<file path="src/rtl/ucsbece154a_mc_controller.sv">
// rtl/ucsbece154a_mc_controller.sv - multicycle RV32I-subset control FSM
//
// Sequences a shared-memory multicycle datapath (one memory port, one ALU,
// IR/OldPC/A/ALUOut/Data holding registers). Supports lw, sw, R-type ALU,
// I-type ALU, beq, jal and lui, and stalls on MemReady_i during memory
// accesses. An unsupported opcode parks the FSM in TRAP until reset.
//
// Ports:
//   clk, reset_ni           clock, asynchronous active-low reset
//   op_i, funct3_i,         instruction fields IR[6:0], IR[14:12], IR[30]
//   funct7b5_i
//   zero_i                  ALU zero flag (beq decision)
//   MemReady_i              memory completes the current access this cycle
//   PCWrite_o, IRWrite_o,   datapath register and memory enables
//   MemWrite_o, RegWrite_o
//   AdrSrc_o, ResultSrc_o,  datapath multiplexer selects
//   ALUSrcA_o, ALUSrcB_o
//   ALUControl_o            ALU operation
//   ImmSrc_o                immediate format, decoded from op_i in every state
//   Illegal_o               sticky unsupported-opcode flag
module ucsbece154a_mc_controller (
  input  logic       clk,
  input  logic       reset_ni,
  input  logic [6:0] op_i,
  input  logic [2:0] funct3_i,
  input  logic       funct7b5_i,
  input  logic       zero_i,
  input  logic       MemReady_i,
  output logic       PCWrite_o,
  output logic       AdrSrc_o,
  output logic       MemWrite_o,
  output logic       IRWrite_o,
  output logic [1:0] ResultSrc_o,
  output logic [1:0] ALUSrcA_o,
  output logic [1:0] ALUSrcB_o,
  output logic [2:0] ALUControl_o,
  output logic       RegWrite_o,
  output logic [2:0] ImmSrc_o,
  output logic       Illegal_o
);

  localparam logic [6:0] OP_LW   = 7'b0000011;
  localparam logic [6:0] OP_SW   = 7'b0100011;
  localparam logic [6:0] OP_R    = 7'b0110011;
  localparam logic [6:0] OP_IALU = 7'b0010011;
  localparam logic [6:0] OP_BEQ  = 7'b1100011;
  localparam logic [6:0] OP_JAL  = 7'b1101111;
  localparam logic [6:0] OP_LUI  = 7'b0110111;

  typedef enum logic [3:0] {
    S_FETCH    = 4'd0,
    S_DECODE   = 4'd1,
    S_MEMADR   = 4'd2,
    S_MEMREAD  = 4'd3,
    S_MEMWB    = 4'd4,
    S_MEMWRITE = 4'd5,
    S_EXECR    = 4'd6,
    S_EXECI    = 4'd7,
    S_ALUWB    = 4'd8,
    S_BEQ      = 4'd9,
    S_JAL      = 4'd10,
    S_LUI      = 4'd11,
    S_TRAP     = 4'd12
  } state_t;

  state_t     state;
  state_t     state_next;
  logic [1:0] alu_op;

  always_ff @(posedge clk or negedge reset_ni) begin
    if (!reset_ni) begin
      state <= S_FETCH;
    end else begin
      state <= state_next;
    end
  end

  always_comb begin
    state_next  = S_FETCH;
    PCWrite_o   = 1'b0;
    AdrSrc_o    = 1'b0;
    MemWrite_o  = 1'b0;
    IRWrite_o   = 1'b0;
    ResultSrc_o = 2'b00;
    ALUSrcA_o   = 2'b00;
    ALUSrcB_o   = 2'b00;
    alu_op      = 2'b00;
    RegWrite_o  = 1'b0;
    Illegal_o   = 1'b0;
    case (state)
      S_FETCH: begin
        // PC+4 is computed while the instruction is read; both commit on ready
        ALUSrcB_o   = 2'b10;
        ResultSrc_o = 2'b10;
        IRWrite_o   = MemReady_i;
        PCWrite_o   = MemReady_i;
        state_next  = MemReady_i ? S_DECODE : S_FETCH;
      end
      S_DECODE: begin
        // OldPC + imm lands in ALUOut so beq/jal already have their target
        ALUSrcA_o = 2'b01;
        ALUSrcB_o = 2'b01;
        case (op_i)
          OP_LW, OP_SW: state_next = S_MEMADR;
          OP_R:         state_next = S_EXECR;
          OP_IALU:      state_next = S_EXECI;
          OP_BEQ:       state_next = S_BEQ;
          OP_JAL:       state_next = S_JAL;
          OP_LUI:       state_next = S_LUI;
          default:      state_next = S_TRAP;
        endcase
      end
      S_MEMADR: begin
        ALUSrcA_o = 2'b10;
        ALUSrcB_o = 2'b01;
        if (op_i == OP_LW) begin
          state_next = S_MEMREAD;
        end else if (op_i == OP_SW) begin
          state_next = S_MEMWRITE;
        end else begin
          state_next = S_FETCH;
        end
      end
      S_MEMREAD: begin
        AdrSrc_o   = 1'b1;
        state_next = MemReady_i ? S_MEMWB : S_MEMREAD;
      end
      S_MEMWB: begin
        ResultSrc_o = 2'b01;
        RegWrite_o  = 1'b1;
      end
      S_MEMWRITE: begin
        AdrSrc_o   = 1'b1;
        MemWrite_o = 1'b1;
        state_next = MemReady_i ? S_FETCH : S_MEMWRITE;
      end
      S_EXECR: begin
        ALUSrcA_o  = 2'b10;
        alu_op     = 2'b10;
        state_next = S_ALUWB;
      end
      S_EXECI: begin
        ALUSrcA_o  = 2'b10;
        ALUSrcB_o  = 2'b01;
        alu_op     = 2'b10;
        state_next = S_ALUWB;
      end
      S_ALUWB: begin
        RegWrite_o = 1'b1;
      end
      S_BEQ: begin
        ALUSrcA_o = 2'b10;
        alu_op    = 2'b01;
        PCWrite_o = zero_i;
      end
      S_JAL: begin
        // PC takes the target from ALUOut; ALU forms the link value OldPC+4
        ALUSrcA_o  = 2'b01;
        ALUSrcB_o  = 2'b10;
        PCWrite_o  = 1'b1;
        state_next = S_ALUWB;
      end
      S_LUI: begin
        ResultSrc_o = 2'b11;
        RegWrite_o  = 1'b1;
      end
      S_TRAP: begin
        Illegal_o  = 1'b1;
        state_next = S_TRAP;
      end
      default: state_next = S_FETCH;
    endcase
    // The state is already FETCH during reset, but FETCH would otherwise
    // follow MemReady_i; gate every enable so nothing commits while held.
    if (!reset_ni) begin
      PCWrite_o  = 1'b0;
      IRWrite_o  = 1'b0;
      MemWrite_o = 1'b0;
      RegWrite_o = 1'b0;
      Illegal_o  = 1'b0;
    end
  end

  always_comb begin
    ALUControl_o = 3'b000;
    case (alu_op)
      2'b00: ALUControl_o = 3'b000;
      2'b01: ALUControl_o = 3'b001;
      2'b10: begin
        case (funct3_i)
          // op_i[5] separates R-type from I-type so addi never becomes sub
          3'b000:  ALUControl_o = (funct7b5_i & op_i[5]) ? 3'b001 : 3'b000;
          3'b010:  ALUControl_o = 3'b101;
          3'b110:  ALUControl_o = 3'b011;
          3'b111:  ALUControl_o = 3'b010;
          default: ALUControl_o = 3'b000;
        endcase
      end
      default: ALUControl_o = 3'b000;
    endcase
  end

  always_comb begin
    ImmSrc_o = 3'b000;
    case (op_i)
      OP_LW, OP_IALU: ImmSrc_o = 3'b000;
      OP_SW:          ImmSrc_o = 3'b001;
      OP_BEQ:         ImmSrc_o = 3'b010;
      OP_JAL:         ImmSrc_o = 3'b011;
      OP_LUI:         ImmSrc_o = 3'b100;
      default:        ImmSrc_o = 3'b000;
    endcase
  end

endmodule

</file>
<file path="config.mk">
export PLATFORM = asap7
export DESIGN_NAME = ucsbece154a_mc_controller
export DESIGN_NICKNAME = d
export VERILOG_FILES = /design/src/rtl/ucsbece154a_mc_controller.sv
export SDC_FILE = /design/constraint.sdc
export NUM_CORES = 1
export LEC_CHECK = 0
export BUFFER_PORTS_ARGS = -buffer_cell BUFx2_ASAP7_75t_R
export CORE_MARGIN = 1
export CORE_UTILIZATION = 50
export CORNER = TC
export CTS_BUF_LIST = BUFx2_ASAP7_75t_R BUFx4_ASAP7_75t_R BUFx8_ASAP7_75t_R
export DETAILED_ROUTE_END_ITERATION = 6
export PLACE_DENSITY = 0.82
export SLEW_MARGIN = 40
export SYNTH_ARGS = -nofsm -noshare
export SYNTH_HDL_FRONTEND = slang
export SYNTH_SLANG_ARGS = --single-unit
</file>
<file path="constraint.sdc">
# times in ps, capacitances in fF
create_clock -name clk -period 314 [get_ports clk]
set_clock_uncertainty 20 [all_clocks]
set_input_delay 31.4 -clock clk [delete_from_list [all_inputs] [get_ports clk]]
set_output_delay 31.4 -clock clk [all_outputs]
set_load 0.5 [all_outputs]
</file>
<file path="asap7_excerpts/config.mk">
# Some lines of asap7/config.mk
# A value set with ?= is a default, which the design's own settings replace.
export DONT_USE_CELLS          = *x1p*_ASAP7* *xp*_ASAP7*
export DONT_USE_CELLS          += SDF* ICG*
export IO_PLACER_H             ?= M4
export IO_PLACER_V             ?= M5
export MIN_ROUTING_LAYER       ?= M2
export MIN_CLK_ROUTING_LAYER   ?= M4
export MAX_ROUTING_LAYER       ?= M7
</file>
<file path="asap7_excerpts/tech.lef">
# Some lines of asap7/lef/asap7_tech_1x_201209.lef
LAYER M1
  TYPE ROUTING ;
  DIRECTION VERTICAL ;
  PITCH 0.036 ;
  WIDTH 0.018 ;
END M1
LAYER M2
  TYPE ROUTING ;
  DIRECTION HORIZONTAL ;
  WIDTH 0.018 ;
  PITCH 0.045 0.036 ;
END M2
LAYER M3
  TYPE ROUTING ;
  DIRECTION VERTICAL ;
  PITCH 0.036 ;
  WIDTH 0.018 ;
END M3
LAYER M4
  TYPE ROUTING ;
  DIRECTION HORIZONTAL ;
  PITCH 0.048 ;
  WIDTH 0.024 ;
END M4
LAYER M5
  TYPE ROUTING ;
  DIRECTION VERTICAL ;
  PITCH 0.048 ;
  WIDTH 0.024 ;
END M5
LAYER M6
  TYPE ROUTING ;
  DIRECTION HORIZONTAL ;
  PITCH 0.064 ;
  WIDTH 0.032 ;
END M6
LAYER M7
  TYPE ROUTING ;
  DIRECTION VERTICAL ;
  PITCH 0.064 ;
  WIDTH 0.032 ;
  TYPE ROUTING ;
  DIRECTION VERTICAL ;
END M7
# Some lines of asap7/lef/asap7sc7p5t_28_R_1x_220121a.lef
SITE asap7sc7p5t
  CLASS CORE ;
  SIZE 0.054 BY 0.270 ;
END asap7sc7p5t
</file>
<file path="asap7_excerpts/setRC.tcl">
# Some lines of asap7/setRC.tcl
# Resistance in kohm and capacitance in fF, per um of wire. Final timing uses extracted values instead.
set_layer_rc -layer M2 -resistance 4.62311E-02 -capacitance 1.84542E-01
set_layer_rc -layer M3 -resistance 3.63251E-02 -capacitance 1.53955E-01
set_layer_rc -layer M4 -resistance 2.03083E-02 -capacitance 1.89434E-01
set_layer_rc -layer M5 -resistance 1.93005E-02 -capacitance 1.71593E-01
set_layer_rc -layer M6 -resistance 1.18619E-02 -capacitance 1.76146E-01
set_layer_rc -layer M7 -resistance 1.25311E-02 -capacitance 1.47030E-01
set_wire_rc -signal -resistance 3.23151E-02 -capacitance 1.73323E-01
set_wire_rc -clock -resistance 5.13971E-02 -capacitance 1.44549E-01
</file>
<file path="asap7_excerpts/cells.lib">
/* An excerpt, not the whole library; the values are those that the flow read. It holds, for a
   selection of cell families, the type with the most instances after synthesis of the first run. It
   also covers part of the worst setup path after layout of the first run. Delay tables are given
   for some arcs of that path, cut to the rows and columns near its slews and loads. Units and
   nominal conditions, the same in each file, are given once. Other cells, attributes and tables are
   omitted. */
/* asap7/lib/NLDM/asap7sc7p5t_AO_RVT_TT_nldm_211120.lib.gz */
library (asap7sc7p5t_AO_RVT_TT_nldm_211120) {
  delay_model : table_lookup;
  capacitive_load_unit (1,ff);
  leakage_power_unit : "1pW";
  time_unit : "1ps";
  voltage_unit : "1V";
  nom_temperature : 25;
  nom_voltage : 0.7;
  operating_conditions (PVT_0P7V_25C) {
    process : 1;
    temperature : 25;
    voltage : 0.7;
  }
  cell (AO21x1_ASAP7_75t_R) {
    area : 0.08748;
    leakage_power () {
      value : 121.333;
    }
    pin (Y) {
      direction : output;
      function : "(A1 * A2) + (B)";
      max_capacitance : 46.08;
    }
    pin (A1) {
      direction : input;
      capacitance : 0.556025;
    }
    pin (A2) {
      direction : input;
      capacitance : 0.57002;
    }
    pin (B) {
      direction : input;
      capacitance : 0.570737;
    }
  }
}
/* asap7/lib/NLDM/asap7sc7p5t_INVBUF_RVT_TT_nldm_220122.lib.gz */
library (asap7sc7p5t_INVBUF_RVT_TT_nldm_211120) {
  lu_table_template (delay_template_7x7_x1) {
    variable_1 : input_net_transition;
    variable_2 : total_output_net_capacitance;
  }
  cell (BUFx2_ASAP7_75t_R) {
    area : 0.0729;
    pin (Y) {
      direction : output;
      function : "A";
      max_capacitance : 92.16;
      timing () {
        related_pin : "A";
        timing_sense : positive_unate;
        timing_type : combinational;
        cell_rise (delay_template_7x7_x1) {
          index_1 ("5, 10, 20");
          index_2 ("1.44, 2.88");
          values ( \
            "17.1391, 20.4947", \
            "18.9382, 22.2233", \
            "22.2077, 25.515" \
          );
        }
      }
    }
    pin (A) {
      direction : input;
      capacitance : 0.534279;
    }
  }
  cell (INVx1_ASAP7_75t_R) {
    area : 0.04374;
    leakage_power () {
      value : 51.1588;
    }
    pin (Y) {
      direction : output;
      function : "!A";
      max_capacitance : 46.08;
      timing () {
        related_pin : "A";
        timing_sense : negative_unate;
        timing_type : combinational;
        cell_rise (delay_template_7x7_x1) {
          index_1 ("20, 40, 80");
          index_2 ("0.72, 1.44, 2.88, 5.76");
          values ( \
            "11.5932, 15.2686, 21.1646, 32.4575", \
            "15.6899, 20.6986, 28.2361, 39.9619", \
            "21.0838, 28.1233, 38.7407, 54.3196" \
          );
        }
      }
    }
    pin (A) {
      direction : input;
      capacitance : 0.619928;
    }
  }
}
/* asap7/lib/NLDM/asap7sc7p5t_OA_RVT_TT_nldm_211120.lib.gz */
library (asap7sc7p5t_OA_RVT_TT_nldm_211120) {
  lu_table_template (delay_template_7x7_x1) {
    variable_1 : input_net_transition;
    variable_2 : total_output_net_capacitance;
  }
  cell (OA211x2_ASAP7_75t_R) {
    area : 0.11664;
    leakage_power () {
      value : 158.446;
    }
    pin (Y) {
      direction : output;
      function : "(A1 * B * C) + (A2 * B * C)";
      max_capacitance : 92.16;
    }
    pin (A1) {
      direction : input;
      capacitance : 0.488092;
    }
    pin (A2) {
      direction : input;
      capacitance : 0.516908;
    }
    pin (B) {
      direction : input;
      capacitance : 0.393812;
    }
    pin (C) {
      direction : input;
      capacitance : 0.404454;
    }
  }
  cell (OA21x2_ASAP7_75t_R) {
    area : 0.10206;
    pin (Y) {
      direction : output;
      function : "(A1 * B) + (A2 * B)";
      max_capacitance : 92.16;
      timing () {
        related_pin : "A1";
        timing_sense : positive_unate;
        timing_type : combinational;
        cell_rise (delay_template_7x7_x1) {
          index_1 ("10, 20");
          index_2 ("1.44, 2.88");
          values ( \
            "22.5516, 26.2269", \
            "25.8528, 29.4723" \
          );
        }
      }
    }
    pin (A1) {
      direction : input;
      capacitance : 0.554684;
    }
    pin (A2) {
      direction : input;
      capacitance : 0.584891;
    }
    pin (B) {
      direction : input;
      capacitance : 0.572654;
    }
  }
}
/* asap7/lib/NLDM/asap7sc7p5t_SEQ_RVT_TT_nldm_220123.lib */
library (asap7sc7p5t_SEQ_RVT_TT_nldm_220123) {
  lu_table_template (delay_template_7x7) {
    variable_1 : input_net_transition;
    variable_2 : total_output_net_capacitance;
  }
  cell (DFFASRHQNx1_ASAP7_75t_R) {
    area : 0.37908;
    pin (QN) {
      direction : output;
      function : "IQN";
      max_capacitance : 46.08;
      timing () {
        related_pin : "CLK";
        timing_sense : non_unate;
        timing_type : rising_edge;
        cell_fall (delay_template_7x7) {
          index_1 ("5, 10, 20");
          index_2 ("5.76, 11.52");
          values ( \
            "80.6453, 102.26", \
            "82.3745, 103.994", \
            "85.7377, 107.359" \
          );
        }
      }
    }
    pin (CLK) {
      direction : input;
      capacitance : 0.462899;
    }
    pin (D) {
      direction : input;
      capacitance : 0.561679;
    }
    pin (RESETN) {
      direction : input;
      capacitance : 0.73979;
    }
    pin (SETN) {
      direction : input;
      capacitance : 1.07945;
    }
    ff (IQN,IQNN) {
      clear : "!SETN";
      clocked_on : "CLK";
      next_state : "!D";
      preset : "!RESETN";
    }
  }
}
/* asap7/lib/NLDM/asap7sc7p5t_SIMPLE_RVT_TT_nldm_211120.lib.gz */
library (asap7sc7p5t_SIMPLE_RVT_TT_nldm_211120) {
  lu_table_template (delay_template_7x7_x1) {
    variable_1 : input_net_transition;
    variable_2 : total_output_net_capacitance;
  }
  cell (AND3x1_ASAP7_75t_R) {
    area : 0.08748;
    leakage_power () {
      value : 100.76;
    }
    pin (Y) {
      direction : output;
      function : "(A * B * C)";
      max_capacitance : 46.08;
      timing () {
        related_pin : "C";
        timing_sense : positive_unate;
        timing_type : combinational;
        cell_rise (delay_template_7x7_x1) {
          index_1 ("10, 20");
          index_2 ("0.72, 1.44, 2.88");
          values ( \
            "24.2844, 28.0267, 34.4878", \
            "26.0358, 29.7683, 36.2138" \
          );
        }
      }
    }
    pin (A) {
      direction : input;
      capacitance : 0.589755;
    }
    pin (B) {
      direction : input;
      capacitance : 0.553015;
    }
    pin (C) {
      direction : input;
      capacitance : 0.55229;
    }
  }
}
</file>
* After elaboration in Yosys (flattened, before gate mapping)
Index checks and enable logic that the tools add are counted.
Storage, ports and cells: bits in registers 4, word-level logic and storage cells 63, input port bits 15, output and inout bits 18
Cells by class: bitwise logic cells 1, multiplexer cells 26, equal/unequal tests 24, reductions and logical operators 11
Operators with widths (number):
- 4-bit one-hot mux with 7 select lines | 1
- 3-bit one-hot mux with 4 select lines | 2
- 4-bit one-hot mux with 6 select lines | 1
- 7-bit by 6-bit == test with 1-bit output, second input constant | 3
- 4-bit == test, second input constant | 5
- 4-bit by 3-bit == test with 1-bit output, second input constant | 4
- 7-bit == test, second input constant | 2
- 1-bit two-way mux | 12
- 3-bit two-way mux | 4
- 2-bit one-hot mux with 2 select lines | 3
- 2-bit OR reduction | 5
- 3-bit OR reduction | 3
- 4-bit by 2-bit == test with 1-bit output, second input constant | 2
- 7-bit by 2-bit == test with 1-bit output, second input constant | 1
- 7-bit by 5-bit == test with 1-bit output, second input constant | 1
- 3-bit == test, second input constant | 2
- 2-bit one-hot mux with 3 select lines | 1
- 3-bit one-hot mux with 2 select lines | 1
- 4-bit by 1-bit == test with 1-bit output, second input constant | 1
- 4-bit logical NOT | 1
- 4-bit OR reduction | 1
- 3-bit by 2-bit == test with 1-bit output, second input constant | 1
- 3-bit logical NOT | 1
- 1-bit one-hot mux with 3 select lines | 1
- 3 further kinds | 3

* Longest topological paths before layout
Gate-level depths: netlist of the first run.
word-level depth 5, depth in mapped cells 6

* Worst setup path before layout of the first run
Ideal clock, no wire load.
path type reg-to-reg, start point register state[0], end point register state[2], data required time 274.8 ps, buffers on the path 0, setup time 19.2 ps, cell stages (with the launch flop) 6, data arrival time 214.8 ps, setup slack 60.0 ps, cells stage by stage DFFASRHQNx1 > INVx1 > AND2x2 > AND3x1 > AND4x1 > OR5x1
On the way: word-level cells in the longest chain between the ends 3, elaborated cells on any way between the ends 11, those cells by class eq/ne: 8; mux: 1; reduce/logical: 2
Ends and longest elaborated chain:
- start: declaration | RTL line 66 | state_t state;
- start signal: assignment | RTL line 74 | state <= state_next;
- 4-bit by 3-bit == test with 1-bit output / 4-bit == test (equally long branches) | RTL line 90 | case (state)
- 3-bit OR reduction (no line)
- 4-bit one-hot mux with 7 select lines (*) | RTL line 90
- named net state_next[2] | RTL line 67 | state_t state_next;
Mark *: on every way through the listed nets, which the timed path passes. The rest lies on a longest branch.

* Final worst setup path of the first run
start point register state[2], end point output RegWrite_o
On the way: word-level cells in the longest chain between the ends 4, elaborated cells on any way between the ends 6, those cells by class eq/ne: 3; mux: 2; reduce/logical: 1
Ends and longest elaborated chain:
- 4-bit == test / 4-bit by 3-bit == test with 1-bit output (equally long branches) | RTL line 90
- 3-bit OR reduction (no line) (*)
- 1-bit two-way mux (*) | RTL line 90
- 1-bit two-way mux (*) | RTL line 175 | if (!reset_ni) begin
- end: declaration | RTL line 37 | output logic RegWrite_o,
Every way passes the cells marked *; elsewhere a longest branch is shown, timed or not.

* Use of the excerpt's cells after synthesis of the first run
Instances and area:
- AND3x1 | number 14, area of all instances 1.225 µm²
- INVx1 | number 12, area of all instances 0.525 µm²
- AO21x1 | number 10, area of all instances 0.875 µm²
- OA211x2 | number 5, area of all instances 0.583 µm²
- DFFASRHQNx1 | number 4, area of all instances 1.516 µm²
- OA21x2 | number 4, area of all instances 0.408 µm²
- BUFx2 | number 4, area of all instances 0.292 µm²
- other types (18) | number 46, area of all instances 4.695 µm²
- all cells | number 99, area of all instances 10.119 µm²

* Worst setup path after layout of the first run, arc by arc
With extracted wires. A load is pins plus wire; the timer also models wire resistance, so a delay can differ from the table's value at that load.
Start of the path: path type reg-to-output, clock arrival at the launching flip-flop 33.5 ps
Arc by arc:
- DFFASRHQNx1 | arc CLK->QN, edges rise->fall, wire delay to the input 0.0 ps, input slew 9.1 ps, load 6.78 fF, cell delay 85.2 ps
- INVx1 | arc A->Y, edges fall->rise, wire delay to the input 1.5 ps, input slew 65.9 ps, load 2.59 fF, cell delay 33.0 ps
- AND2x2 | arc A->Y, edges rise->rise, wire delay to the input 0.1 ps, input slew 39.1 ps, load 2.74 fF, cell delay 30.0 ps
- AND3x1 | arc C->Y, edges rise->rise, wire delay to the input 0.2 ps, input slew 18.0 ps, load 1.34 fF, cell delay 28.9 ps
- OA21x2 | arc A1->Y, edges rise->rise, wire delay to the input 0.1 ps, input slew 18.7 ps, load 0.55 fF, cell delay 23.2 ps
- BUFx2 | arc A->Y, edges rise->rise, wire delay to the input 0.0 ps, input slew 8.5 ps, load 0.61 fF, cell delay 16.5 ps
At the end point: data arrival time 252.2 ps, data required time 262.6 ps, setup slack 10.4 ps

==> impl_metrics.sql, run 1 <==
INSERT INTO impl_metrics (metric_group, metric, value, unit) VALUES
('run_status', 'status', 'finished, final reports clean', ''),
('grt', 'grt_usage', '6.99', '%'),
('critical_path', 'path_class', 'reg -> out', ''),
('yosys', 'synth_sequential_area_ratio', '15.0', '%'),
('routing', 'first_iter_violations', '45', ''),
('power_and_ir_drop', 'p_comb_share', '75.2', '%'),
('power_and_ir_drop', 'intPower', '0.0941', 'mW'),
('yosys', 'syn_area', '10.1', 'sq um'),
('final_layout', 'post_route_cells_drive_above_1_share', '47.1', '%'),
('floorplanning', 'dieHeight', '6.50', 'um'),
('routing', 'vias_per_cell', '6.25', ''),
('timing', 'final_report_max_slew_violation_count', '0', ''),
('clock_tree', 'cts_repair_resize_count', '0', ''),
('final_layout', 'multi_input_comb_area', '7.45', 'sq um'),
('timing', 'report.final.setup_viol', '0', ''),
('final_layout', 'area.sequential', '1.52', 'sq um'),
('final_layout', 'biggest_regs', 'state: 4 flops', ''),
('clock_tree', 'cts.path.max_buffers', '2', ''),
('floorplanning', 'die_area', '42.2', 'sq um'),
('timing', 'setup_tns', '0', 'ps'),
('place', 'count_of_buffers_inserted_at_the_top_level_ports', '32', ''),
('critical_path', 'worstPathRequired', '263', 'ps'),
('final_layout', 'layout-area-overhead-vs-synth', '36.3', '%'),
('critical_path', 'critPathLaunchType', 'flop', ''),
('power_and_ir_drop', 'power.density', '11800', 'nW/um^2'),
('yosys', 'leading_cell_types_by_total_area_after_synthesis', 'DFFASRHQNx1_ASAP7_75t_R (15%), AND3x1_ASAP7_75t_R (12%), AND2x2_ASAP7_75t_R (8.6%), AO21x1_ASAP7_75t_R (8.6%), AND4x1_ASAP7_75t_R (8.1%)', ''),
('critical_path', 'cp_data_arrival_time', '252', 'ps'),
('critical_path', 'worst_setup_path_end_kind', 'output pin', ''),
('final_layout', 'fillers', '125', ''),
('timing', 'timing.final.ws_setup', '10.4', 'ps'),
('power_and_ir_drop', 'power.clock.fraction', '9.3', '%'),
('yosys', 'synth_area_per_cell', '0.102', 'sq um'),
('yosys', 'synth_top_cells_by_count', 'AND3x1_ASAP7_75t_R (14), INVx1_ASAP7_75t_R (12), AND2x2_ASAP7_75t_R (10), AO21x1_ASAP7_75t_R (10), AND4x1_ASAP7_75t_R (8)', ''),
('power_and_ir_drop', 'totalPowerFinal', '0.163', 'mW'),
('power_and_ir_drop', 'net_switching_share_of_the_total_power', '42.3', '%'),
('timing', 'worst_slew_pin_slew', '75.2', 'ps'),
('routing', 'first_pass_iters', '3', ''),
('floorplanning', 'core_area', '19.1', 'sq um'),
('clock_tree', 'total_clock_buffers_created_by_cts', '3', ''),
('grt', 'grt_pass1_wl', '397', 'um'),
('power_and_ir_drop', 'p_switching', '0.0690', 'mW'),
('final_layout', 'antenna-diode-count', '0', ''),
('yosys', 'share_of_flip_flops_with_an_asynchronous_set_or_reset_after_synthesis', '100', '%'),
('floorplanning', 'core.rowCount', '16', ''),
('grt', 'grt_overflow', '0', ''),
('timing', 'finalHoldViolations', '0', ''),
('yosys', 'postSynthRegisterBits', '4', ''),
('routing', 'num_vias', '1063', ''),
('clock_tree', 'clk_latency', '34', 'ps'),
('yosys', 'syn-instance-count', '99', ''),
('timing', 'unrepaired_setup_endpoints_after_global_routing', 'no', ''),
('clock_tree', 'path_clk_slew', '10', 'ps'),
('final_layout', 'largest_register_ff_count', '4', ''),
('power_and_ir_drop', 'vdd_drop_max', '3.75', 'mV'),
('floorplanning', 'boundaryPins', '33', ''),
('power_and_ir_drop', 'share_seq_of_total_power', '15.5', '%'),
('grt', 'grt_max_degree', '18', ''),
('routing', 'wire_per_inst', '1.44', 'um'),
('place', 'dpl_worst_slack', '40.3', 'ps'),
('place', 'post_dp_hpwl', '198', 'um'),
('grt', 'first_global_vias', '1020', ''),
('yosys', 'synthDominantCellAreaShare', '15.0', '%'),
('clock_tree', 'tritoncts', 'built', ''),
('final_layout', 'top_register', 'state', ''),
('floorplanning', 'initial_utilization', '52.9', '%'),
('place', 'place.detailed.instances', '163', ''),
('yosys', 'synth_most_common_cell', 'AND3x1_ASAP7_75t_R', ''),
('final_layout', 'finish.cell_count_without_fillers', '170', ''),
('timing', 'clock.fmax', '3290', 'MHz'),
('timing', 'fin_crit', '304', 'ps'),
('routing', 'routed_wl', '244', 'um');
-- final timing paths --
check	from	endpoint	slack, ps	cells after the start
hold / removal	reset_ni	state[3]$_DFF_PN0_	12	3
max in group asynchronous	reset_ni	state[0]$_DFF_PN0_	245	3
hold reg to reg	state[3]$_DFF_PN0_	state[3]$_DFF_PN0_	83	2
setup reg to reg	state[1]$_DFF_PN0_	state[2]$_DFF_PN0_	53	5
setup / recovery	state[2]$_DFF_PN0_	RegWrite_o	10	5
min in group clk	op_i[4]	state[2]$_DFF_PN0_	38	3
-- cells in the final DEF (no fill, tap or decap), drive strengths merged --
master     instances
TIEHI              4
DFFASRHQN          4
AO21              10
AO22               1
INV               13
NAND2              3
OR4                2
BUF               42
OR5                1
NOR2               6
AND3              14
OA211              5
AO32               1
NAND3              2
OA21               4
XNOR2              2
AND5               2
OR3                3
AND2              10
AND4               8
AOI21              1
-- timing repair --
item	CTS	global route
hold buffers	2	0
endpoints found under the hold margin	4	0
setup buffers	0	2
setup endpoints to repair	0	1
-- per-stage QoR --
step / util, % / hold WS [ps] / area [sq um]
after global routing: 72.1 / 11.8 / 13.8
after CTS: 71.2 / 11.0 / 13.6
final: 72.1 / 11.5 / 13.8
after detailed placement: 69.3 / 10.9 / 13.3
after global placement: 69.3 / 10.4 / 13.3
after floorplan: - / -9.76 / 10.2
-- routing by layer --
metal	GRT usage [%]	routed length (um)	up-vias
M4	3.50	26	19
M6	0	0	0
M3	14.7	125	79
M2	13.5	82	536
M5	2.36	9	0
M7	0	0	-
M1	-	-	429
-- layout make-up --
type / instances / share of cell area, %
multi-input cells: 75 / 54.0
repair buffers: 39 / 21.1
clock buffers: 3 / 1.59
flip-flops and latches: 4 / 11.0
well taps: 32 / 6.77
tie cells: 4 / 1.27
inverters: 13 / 4.23
-- power by group through the flow --
| stage | combinational (mW) | clock, mW | sequential, mW |
|---|---|---|---|
| finish | 0.123 | 0.0152 | 0.0252 |
| global route | 0.128 | 0.0161 | 0.0256 |
| CTS | 0.122 | 0.0152 | 0.0255 |
| detailed placement | 0.122 | 0 | 0.0256 |
| floorplan | 0.0893 | 0 | 0.0244 |
| global placement | 0.121 | 0 | 0.0253 |
-- logic make-up (layout without fill, tap and decap cells) --
kind of cell	after synthesis	count (layout)	synth area share [%]
buffers and inverters	19	55	11.0
AOI/OAI and AO/OA	22	22	22.0
other	1	4	0.432
and+or+nand+nor	51	51	48.4
DFF	4	4	15.0
xor gates and xnor gates	2	2	3.17
-- critical path: stages, from the launching register on --
cell and delay (ps):
DFFASRHQNx1_ASAP7_75t_R 85, INVx1_ASAP7_75t_R 33, AND2x2_ASAP7_75t_R 30, AND3x1_ASAP7_75t_R 29, OA21x2_ASAP7_75t_R 23, BUFx2_ASAP7_75t_R 16
(Power assumes the default switching activity.)
==> inputs of run 2 (changes only) <==
--- a/config.mk
+++ b/config.mk
@@ -5,9 +5,10 @@
 export SDC_FILE = /design/constraint.sdc
 export NUM_CORES = 1
 export LEC_CHECK = 0
+export ABC_AREA = 1
 export BUFFER_PORTS_ARGS = -buffer_cell BUFx2_ASAP7_75t_R
 export CORE_MARGIN = 1
-export CORE_UTILIZATION = 50
+export CORE_UTILIZATION = 51
 export CORNER = TC
 export CTS_BUF_LIST = BUFx2_ASAP7_75t_R BUFx4_ASAP7_75t_R BUFx8_ASAP7_75t_R
 export DETAILED_ROUTE_END_ITERATION = 6
==> run 2 against run 1 <==
Setup slack lost 1.3 ps. Sequential cell count unchanged. Register-to-register slack gained 9 ps. Routed wire length is 11% lower. Global-route usage is 0.51 points lower. Cell area is 8.6% higher. Maximum frequency fell by 0.41%. Highest routed layer unchanged. Largest cell class unchanged. Utilization rose by 3.4 points. Worst hold slack gained 0.32 ps. Clock power hardly changed. Synthesized cell count rose by 4.0%. First-iteration DRC count decreased by 73%.
==> impl_metrics.sql, run 2 <==
INSERT INTO impl_metrics (metric_group, metric, value, unit) VALUES
('run_status', 'status', 'finished, final reports clean', ''),
('routing', 'wire_per_inst', '1.23', 'um'),
('run', 'maxCapViolations', '0', ''),
('floorplanning', 'dieHeight', '6.66', 'um'),
('critical_path', 'worst-path-max-fanout', '6', ''),
('place', 'gpl.final_weighted_congestion', '0.481', ''),
('timing', 'final_report_max_slew_violation_count', '0', ''),
('final_layout', 'largest_register_ff_count', '4', ''),
('yosys', 'synth_area_per_cell', '0.107', 'sq um'),
('yosys', 'post_synth_and_or_nand_nor_area_fraction', '56.3', '%'),
('critical_path', 'worst_setup_path_end_kind', 'output pin', ''),
('yosys', 'synth_most_common_cell', 'NOR2x1_ASAP7_75t_R', ''),
('final_layout', 'antenna-diode-count', '0', ''),
('yosys', 'most_area_hungry_cell_type_in_the_yosys_netlist', 'DFFASRHQNx1_ASAP7_75t_R', ''),
('timing', 'report.final.setup_viol', '0', ''),
('yosys', 'synth_fa_ha_area_share', '0', '%'),
('yosys', 'yosys.cell_types.count', '27', ''),
('floorplanning', 'core.rowCount', '16', ''),
('routing', 'vias_per_cell', '5.41', ''),
('power_and_ir_drop', 'vdd_drop_max', '3.52', 'mV'),
('grt', 'grt_max_degree', '7', ''),
('floorplanning', 'initial_utilization', '55.8', '%'),
('yosys', 'synth_flop_cell', 'DFFASRHQNx1_ASAP7_75t_R', ''),
('power_and_ir_drop', 'net_switching_share_of_the_total_power', '49.8', '%'),
('clock_tree', 'h-tree-depth', '1', ''),
('grt', 'grt_pass1_wl', '383', 'um'),
('grt', 'grt_overflow', '0', ''),
('clock_tree', 'clk_latency', '34', 'ps'),
('routing', 'routed_wl', '216', 'um'),
('final_layout', 'utilization', '75.5', '%'),
('final_layout', 'layout-area-overhead-vs-synth', '35.3', '%'),
('final_layout', 'final_cell_mix', 'BUFx2_ASAP7_75t_R (37), NOR2x1_ASAP7_75t_R (15), NAND2x1_ASAP7_75t_R (13)', ''),
('floorplanning', 'core_area', '19.8', 'sq um'),
('routing', 'first_iter_violations', '12', ''),
('critical_path', 'path_class', 'reg -> out', ''),
('hold_path', 'holdCritPathClass', 'in -> async', ''),
('clock_tree', 'total_clock_buffers_created_by_cts', '3', ''),
('final_layout', 'numnets_final', '161', ''),
('floorplanning', 'fp.dieW', '6.66', 'um'),
('timing', 'clock.fmax', '3280', 'MHz'),
('routing', 'first_pass_iters', '2', ''),
('yosys', 'warning_count_from_the_yosys_run', '1', ''),
('routing', 'detail_route.wirelength.m2', '81', 'um'),
('yosys', 'synth_compound_area_share', '20.0', '%'),
('clock_tree', 'path_clk_slew', '9', 'ps'),
('yosys', 'synth_top_cells_by_count', 'NOR2x1_ASAP7_75t_R (15), NAND2x1_ASAP7_75t_R (13), INVx1_ASAP7_75t_R (10)', ''),
('place', 'post_dp_hpwl', '197', 'um'),
('yosys', 'synthDominantCellAreaShare', '13.7', '%'),
('power_and_ir_drop', 'p_switching', '0.0741', 'mW'),
('power_and_ir_drop', 'intPower', '0.0746', 'mW'),
('timing', 'fin_crit', '305', 'ps'),
('routing', 'detail-route-antenna-nets', '0', ''),
('yosys', 'synth_sequential_area_ratio', '13.7', '%'),
('routing', 'num_vias', '952', ''),
('power_and_ir_drop', 'p_comb_share', '71.2', '%'),
('yosys', 'synth_comb_area_leader', 'simple AND/OR/NAND/NOR gates', ''),
('yosys', 'yosys.area_share.xor_xnor', '0', '%'),
('critical_path', 'critical_path.reg2reg.startpoint', 'state[1]$_DFF_PN0_', ''),
('timing', 'finalHoldViolations', '0', ''),
('yosys', 'leading_cell_types_by_total_area_after_synthesis', 'DFFASRHQNx1_ASAP7_75t_R (14%), NOR2x1_ASAP7_75t_R (12%), NAND2x1_ASAP7_75t_R (10%), NAND2x2_ASAP7_75t_R (6.6%), AO21x1_ASAP7_75t_R (5.5%)', ''),
('power_and_ir_drop', 'power.density', '9930', 'nW/um^2'),
('clock_tree', 'tritoncts', 'built', ''),
('final_layout', 'top_register', 'state', ''),
('timing', 'worst_slew_margin_rel', '79.0', '%'),
('final_layout', 'post_route_cells_drive_above_1_share', '47.2', '%'),
('yosys', 'share_of_flip_flops_with_an_asynchronous_set_or_reset_after_synthesis', '100', '%'),
('clock_tree', 'cts_repair_resize_count', '0', ''),
('floorplanning', 'boundaryPins', '33', ''),
('power_and_ir_drop', 'share_seq_of_total_power', '18.6', '%'),
('critical_path', 'worstPathRequired', '263', 'ps'),
('final_layout', 'most_common_cell_after_layout_fill_and_taps_aside', 'BUFx2_ASAP7_75t_R', ''),
('yosys', 'postSynthRegisterBits', '4', ''),
('yosys', 'syn-instance-count', '103', ''),
('timing', 'unrepaired_setup_endpoints_after_global_routing', 'no', ''),
('final_layout', 'biggest_regs', 'state: 4 flops', ''),
('timing', 'setup_tns', '0', 'ps'),
('critical_path', 'critPathLaunchType', 'flop', ''),
('place', 'count_of_buffers_inserted_at_the_top_level_ports', '32', ''),
('critical_path', 'setup.worst_path.start', 'state[2]$_DFF_PN0_', ''),
('power_and_ir_drop', 'power.clock.fraction', '10.2', '%'),
('timing', 'worst_slew_pin_slew', '67.1', 'ps'),
('timing', 'final_min_period_over_clock_period', '97.1', '%'),
('critical_path', 'timing.rr.end', 'state[0]$_DFF_PN0_', ''),
('floorplanning', 'die_area', '44.3', 'sq um'),
('power_and_ir_drop', 'cellLeakagePower', '13.2', 'nW'),
('grt', 'first_global_vias', '932', ''),
('power_and_ir_drop', 'totalPowerFinal', '0.149', 'mW'),
('yosys', 'syn_area', '11.1', 'sq um'),
('critical_path', 'worst_r2r_path_depth', '7', ''),
('routing', 'wl_m4', '27', 'um'),
('grt', 'grt_usage', '6.48', '%'),
('critical_path', 'cp_data_arrival_time', '253', 'ps'),
('critical_path', 'timing.reg2reg.setup_slack', '61', 'ps'),
('clock_tree', 'cts_root_buf', 'BUFx2_ASAP7_75t_R', ''),
('clock_tree', 'clock_sink_count', '4', ''),
('clock_tree', 'cts.path.max_buffers', '2', ''),
('routing', 'm3_wirelength', '97', 'um'),
('routing', 'drc', '0', '');
## run 2: through the flow
| step | cell area, sq um | worst slack [ps] | std cells | hold slack, ps |
|---|---|---|---|---|
| after global routing | 15.0 | 0.592 | 176 | 14.0 |
| after detailed placement | 14.5 | 43.5 | 170 | 11.4 |
| after floorplan | 11.2 | 68.3 | 106 | -9.76 |
| after CTS | 14.8 | 6.49 | 175 | 11.9 |
| final | 15.0 | 9.14 | 176 | 11.9 |
| after global placement | 14.5 | 46.4 | 170 | 11.0 |
## run 2: worst max-delay path, cell delays in order (launching register included)
cell	delay, ps
DFFASRHQNx1_ASAP7_75t_R	81
INVx2_ASAP7_75t_R	26
NOR2x2_ASAP7_75t_R	20
AND2x2_ASAP7_75t_R	29
AO21x1_ASAP7_75t_R	22
AO21x2_ASAP7_75t_R	23
BUFx2_ASAP7_75t_R	18
## run 2: how the worst max path moves through the flow
stage                            to  slack, ps
after floorplan           PCWrite_o         68
after global placement    PCWrite_o         46
after detailed placement  PCWrite_o         44
final                     PCWrite_o          9
after global routing      PCWrite_o        0.6
after CTS                 PCWrite_o          6
## run 2: what timing repair did
item,4_1_cts,5_1_grt
hold buffers,2,0
setup endpoints to repair,0,2
endpoints found under the hold margin,4,0
setup buffers,0,1
## run 2: layout make-up
class / count / area [sq um]
tie cells: 4 / 0.175
well taps: 32 / 0.933
fillers: 131 / 4.86
flip-flops and latches: 4 / 1.52
repair buffers: 35 / 2.62
clock buffers: 3 / 0.219
multi-input cells: 78 / 8.44
inverters: 20 / 1.06
## run 2: kinds of logic (layout without fill, tap and decap cells)
logic type / after synthesis / in the layout
AOI/OAI and AO/OA: 20 / 20
and+or+nand+nor: 58 / 58
other: 1 / 4
buffers and inverters: 20 / 58
DFF: 4 / 4
## run 2: metal layers
| layer | part of all wire (%) | track usage (%) | vias up |
|---|---|---|---|
| M6 | 0 | 0 | 0 |
| M4 | 13 | 2.04 | 12 |
| M5 | 4.6 | 2.09 | 0 |
| M3 | 45 | 12.5 | 49 |
| M2 | 38 | 15.1 | 483 |
| M7 | 0 | 0 | - |
| M1 | - | - | 408 |
## run 2: power groups by stage
stage,Sequential [mW],Clock (mW),Combinational [mW]
2_1_floorplan,0.0272,0,0.0792
3_3_place_gp,0.0275,0,0.105
3_5_place_dp,0.0278,0,0.106
4_1_cts,0.0276,0.0153,0.106
5_1_grt,0.0280,0.0160,0.112
6_report,0.0276,0.0152,0.106
==> inputs of run 3 (changes only) <==
--- a/config.mk
+++ b/config.mk
@@ -6,13 +6,14 @@
 export NUM_CORES = 1
 export LEC_CHECK = 0
 export ABC_AREA = 1
-export BUFFER_PORTS_ARGS = -buffer_cell BUFx2_ASAP7_75t_R
 export CORE_MARGIN = 1
-export CORE_UTILIZATION = 51
+export CORE_UTILIZATION = 60
 export CORNER = TC
 export CTS_BUF_LIST = BUFx2_ASAP7_75t_R BUFx4_ASAP7_75t_R BUFx8_ASAP7_75t_R
 export DETAILED_ROUTE_END_ITERATION = 6
-export PLACE_DENSITY = 0.82
+export DONT_BUFFER_PORTS = 1
+export GPL_ROUTABILITY_DRIVEN = 0
+export PLACE_DENSITY = 0.78
 export SLEW_MARGIN = 40
 export SYNTH_ARGS = -nofsm -noshare
 export SYNTH_HDL_FRONTEND = slang
==> run 3 against run 2 <==
Sequential share of layout area is 1.9 points higher. Utilization decreased by 2.7 points. Sequential power barely moved. Critical endpoint unchanged.
==> impl_metrics.sql, run 3 (synthesis gave the netlist of run 2 again) <==
INSERT INTO impl_metrics (metric_group, metric, value, unit) VALUES
('critical_path', 'critPathLaunchType', 'flop', ''),
('hold_path', 'holdCritPathClass', 'in -> reg', ''),
('routing', 'first_pass_iters', '4', ''),
('clock_tree', 'total_clock_buffers_created_by_cts', '3', ''),
('clock_tree', 'h-tree-depth', '1', ''),
('critical_path', 'timing.reg2reg.setup_slack', '67', 'ps'),
('final_layout', 'largest_register_ff_count', '4', ''),
('critical_path', 'worst_setup_path_end_kind', 'output pin', ''),
('power_and_ir_drop', 'cellLeakagePower', '9.94', 'nW'),
('critical_path', 'worst_r2r_path_depth', '6', ''),
('final_layout', 'antenna-diode-count', '0', ''),
('final_layout', 'final_cell_mix', 'NOR2x1_ASAP7_75t_R (15), NAND2x1_ASAP7_75t_R (13), INVx1_ASAP7_75t_R (10)', ''),
('floorplanning', 'core_area', '17.3', 'sq um'),
('critical_path', 'path_class', 'reg -> out', ''),
('place', 'dpl_worst_slack', '59.4', 'ps'),
('timing', 'timing.final.ws_setup', '21.0', 'ps'),
('clock_tree', 'cts.path.max_buffers', '2', ''),
('final_layout', 'top_register', 'state', ''),
('final_layout', 'most_common_cell_after_layout_fill_and_taps_aside', 'NOR2x1_ASAP7_75t_R', ''),
('routing', 'wire_per_inst', '1.45', 'um'),
('timing', 'clock.fmax', '3410', 'MHz'),
('place', 'count_of_buffers_inserted_at_the_top_level_ports', '0', ''),
('grt', 'grt_usage', '6.74', '%'),
('routing', 'detail-route-antenna-nets', '0', ''),
('run_status', 'status', 'finished, final reports clean', ''),
('timing', 'worst_slew_pin_slew', '66.3', 'ps'),
('floorplanning', 'dieHeight', '6.29', 'um'),
('grt', 'grt_overflow', '0', ''),
('power_and_ir_drop', 'p_switching', '0.0689', 'mW'),
('power_and_ir_drop', 'p_comb_share', '66.7', '%'),
('timing', 'setup_tns', '0', 'ps'),
('power_and_ir_drop', 'net_switching_share_of_the_total_power', '53.0', '%'),
('place', 'post_dp_hpwl', '185', 'um'),
('power_and_ir_drop', 'share_seq_of_total_power', '21.2', '%'),
('critical_path', 'worst-path-max-fanout', '6', ''),
('critical_path', 'worstPathRequired', '263', 'ps'),
('power_and_ir_drop', 'power.clock.fraction', '12.1', '%'),
('clock_tree', 'postCtsSetupRepairBufs', '0', ''),
('clock_tree', 'cts_root_buf', 'BUFx2_ASAP7_75t_R', ''),
('timing', 'unrepaired_setup_endpoints_after_global_routing', 'no', ''),
('final_layout', 'layout-area-overhead-vs-synth', '13.7', '%'),
('critical_path', 'setup.worst_path.start', 'state[1]$_DFF_PN0_', ''),
('run', 'maxCapViolations', '0', ''),
('place', 'place.detailed.instances', '136', ''),
('floorplanning', 'core.rowCount', '15', ''),
('final_layout', 'biggest_regs', 'state: 4 flops', ''),
('clock_tree', 'path_clk_slew', '10', 'ps'),
('final_layout', 'finish.cell_count_without_fillers', '143', ''),
('clock_tree', 'clock_sink_count', '4', ''),
('final_layout', 'post_route_cells_drive_above_1_share', '32.7', '%'),
('grt', 'grt_pass1_wl', '352', 'um'),
('timing', 'final_min_period_over_clock_period', '93.3', '%'),
('timing', 'fin_crit', '293', 'ps'),
('power_and_ir_drop', 'power.density', '10300', 'nW/um^2'),
('routing', 'num_vias', '861', ''),
('clock_tree', 'clk_latency', '35', 'ps'),
('timing', 'worst_slew_margin_rel', '79.3', '%'),
('critical_path', 'timing.rr.end', 'state[0]$_DFF_PN0_', ''),
('power_and_ir_drop', 'intPower', '0.0612', 'mW'),
('critical_path', 'cp_data_arrival_time', '242', 'ps'),
('routing', 'drc', '0', ''),
('timing', 'holdWs', '1.64', 'ps'),
('critical_path', 'endpoint', 'PCWrite_o', ''),
('floorplanning', 'initial_utilization', '64.1', '%'),
('timing', 'final_report_max_slew_violation_count', '0', ''),
('routing', 'first_iter_violations', '14', ''),
('timing', 'finalHoldViolations', '0', ''),
('power_and_ir_drop', 'totalPowerFinal', '0.130', 'mW'),
('final_layout', 'numnets_final', '130', ''),
('grt', 'first_global_vias', '838', ''),
('critical_path', 'critical_path.reg2reg.startpoint', 'state[1]$_DFF_PN0_', ''),
('floorplanning', 'fp.dieW', '6.29', 'um'),
('routing', 'routed_wl', '207', 'um'),
('timing', 'report.final.setup_viol', '0', ''),
('power_and_ir_drop', 'vdd_drop_max', '3.09', 'mV'),
('grt', 'grt_max_degree', '7', ''),
('routing', 'vias_per_cell', '6.02', ''),
('floorplanning', 'boundaryPins', '33', ''),
('floorplanning', 'die_area', '39.6', 'sq um'),
('clock_tree', 'tritoncts', 'built', '');
## run 3: cell count changes in the layout (fill, tap and decap cells not counted), sizes merged
cell,previous run,this run
BUF,38,7
## run 3: how the worst min path moves through the flow
stage                     from                 end  slack, ps  cells past startpoint
floorplan             reset_ni  state[0]$_DFF_PN0_        -10                      0
global placement      reset_ni  state[2]$_DFF_PN0_        -10                      0
detailed placement    reset_ni  state[2]$_DFF_PN0_        -10                      0
CTS                 MemReady_i  state[2]$_DFF_PN0_          1                      4
global route        MemReady_i  state[2]$_DFF_PN0_          1                      4
finish              MemReady_i  state[2]$_DFF_PN0_          2                      4
## run 3: routing by layer
layer	GRT usage, %	vias to the layer above	wire, um
M3	12.2	49	90
M4	3.51	15	25
M7	0	-	0
M5	3.58	0	14
M2	13.9	451	77
M1	-	346	-
M6	0	0	0
## run 3: critical path: stages, from the launching register on
cell and delay (ps):
DFFASRHQNx1_ASAP7_75t_R 82, NAND2x2_ASAP7_75t_R 33, INVx3_ASAP7_75t_R 18, AND2x2_ASAP7_75t_R 26
AO21x1_ASAP7_75t_R 22, AO21x2_ASAP7_75t_R 24
## run 3: timing repair
action | CTS | global route
resized for setup | 0 | 0
endpoints found under the hold margin | 4 | 0
hold buffers | 4 | 0
## run 3: layout make-up
cell class                 instances  area, sq um
clock buffer                       3        0.219
fill                             121         4.69
inverter                          20         1.06
multi-input combinational         78         8.44
sequential                         4         1.52
tap                               30        0.875
tie                                4        0.175
timing repair buffer               4        0.292
## run 3: per-stage QoR
step / instance area [sq um] / util [%]
after floorplan: 11.2 / -
after global placement: 12.1 / 69.9
after detailed placement: 12.1 / 69.9
after CTS: 12.6 / 72.8
after global routing: 12.6 / 72.8
final: 12.6 / 72.8
## run 3: power by group through the flow
stage	clock, mW	combinational, mW	sequential, mW
6_report	0.0157	0.0867	0.0276
5_1_grt	0.0166	0.0919	0.0278
4_1_cts	0.0159	0.0877	0.0275
3_5_place_dp	0	0.0864	0.0277
3_3_place_gp	0	0.0852	0.0276
2_1_floorplan	0	0.0792	0.0272
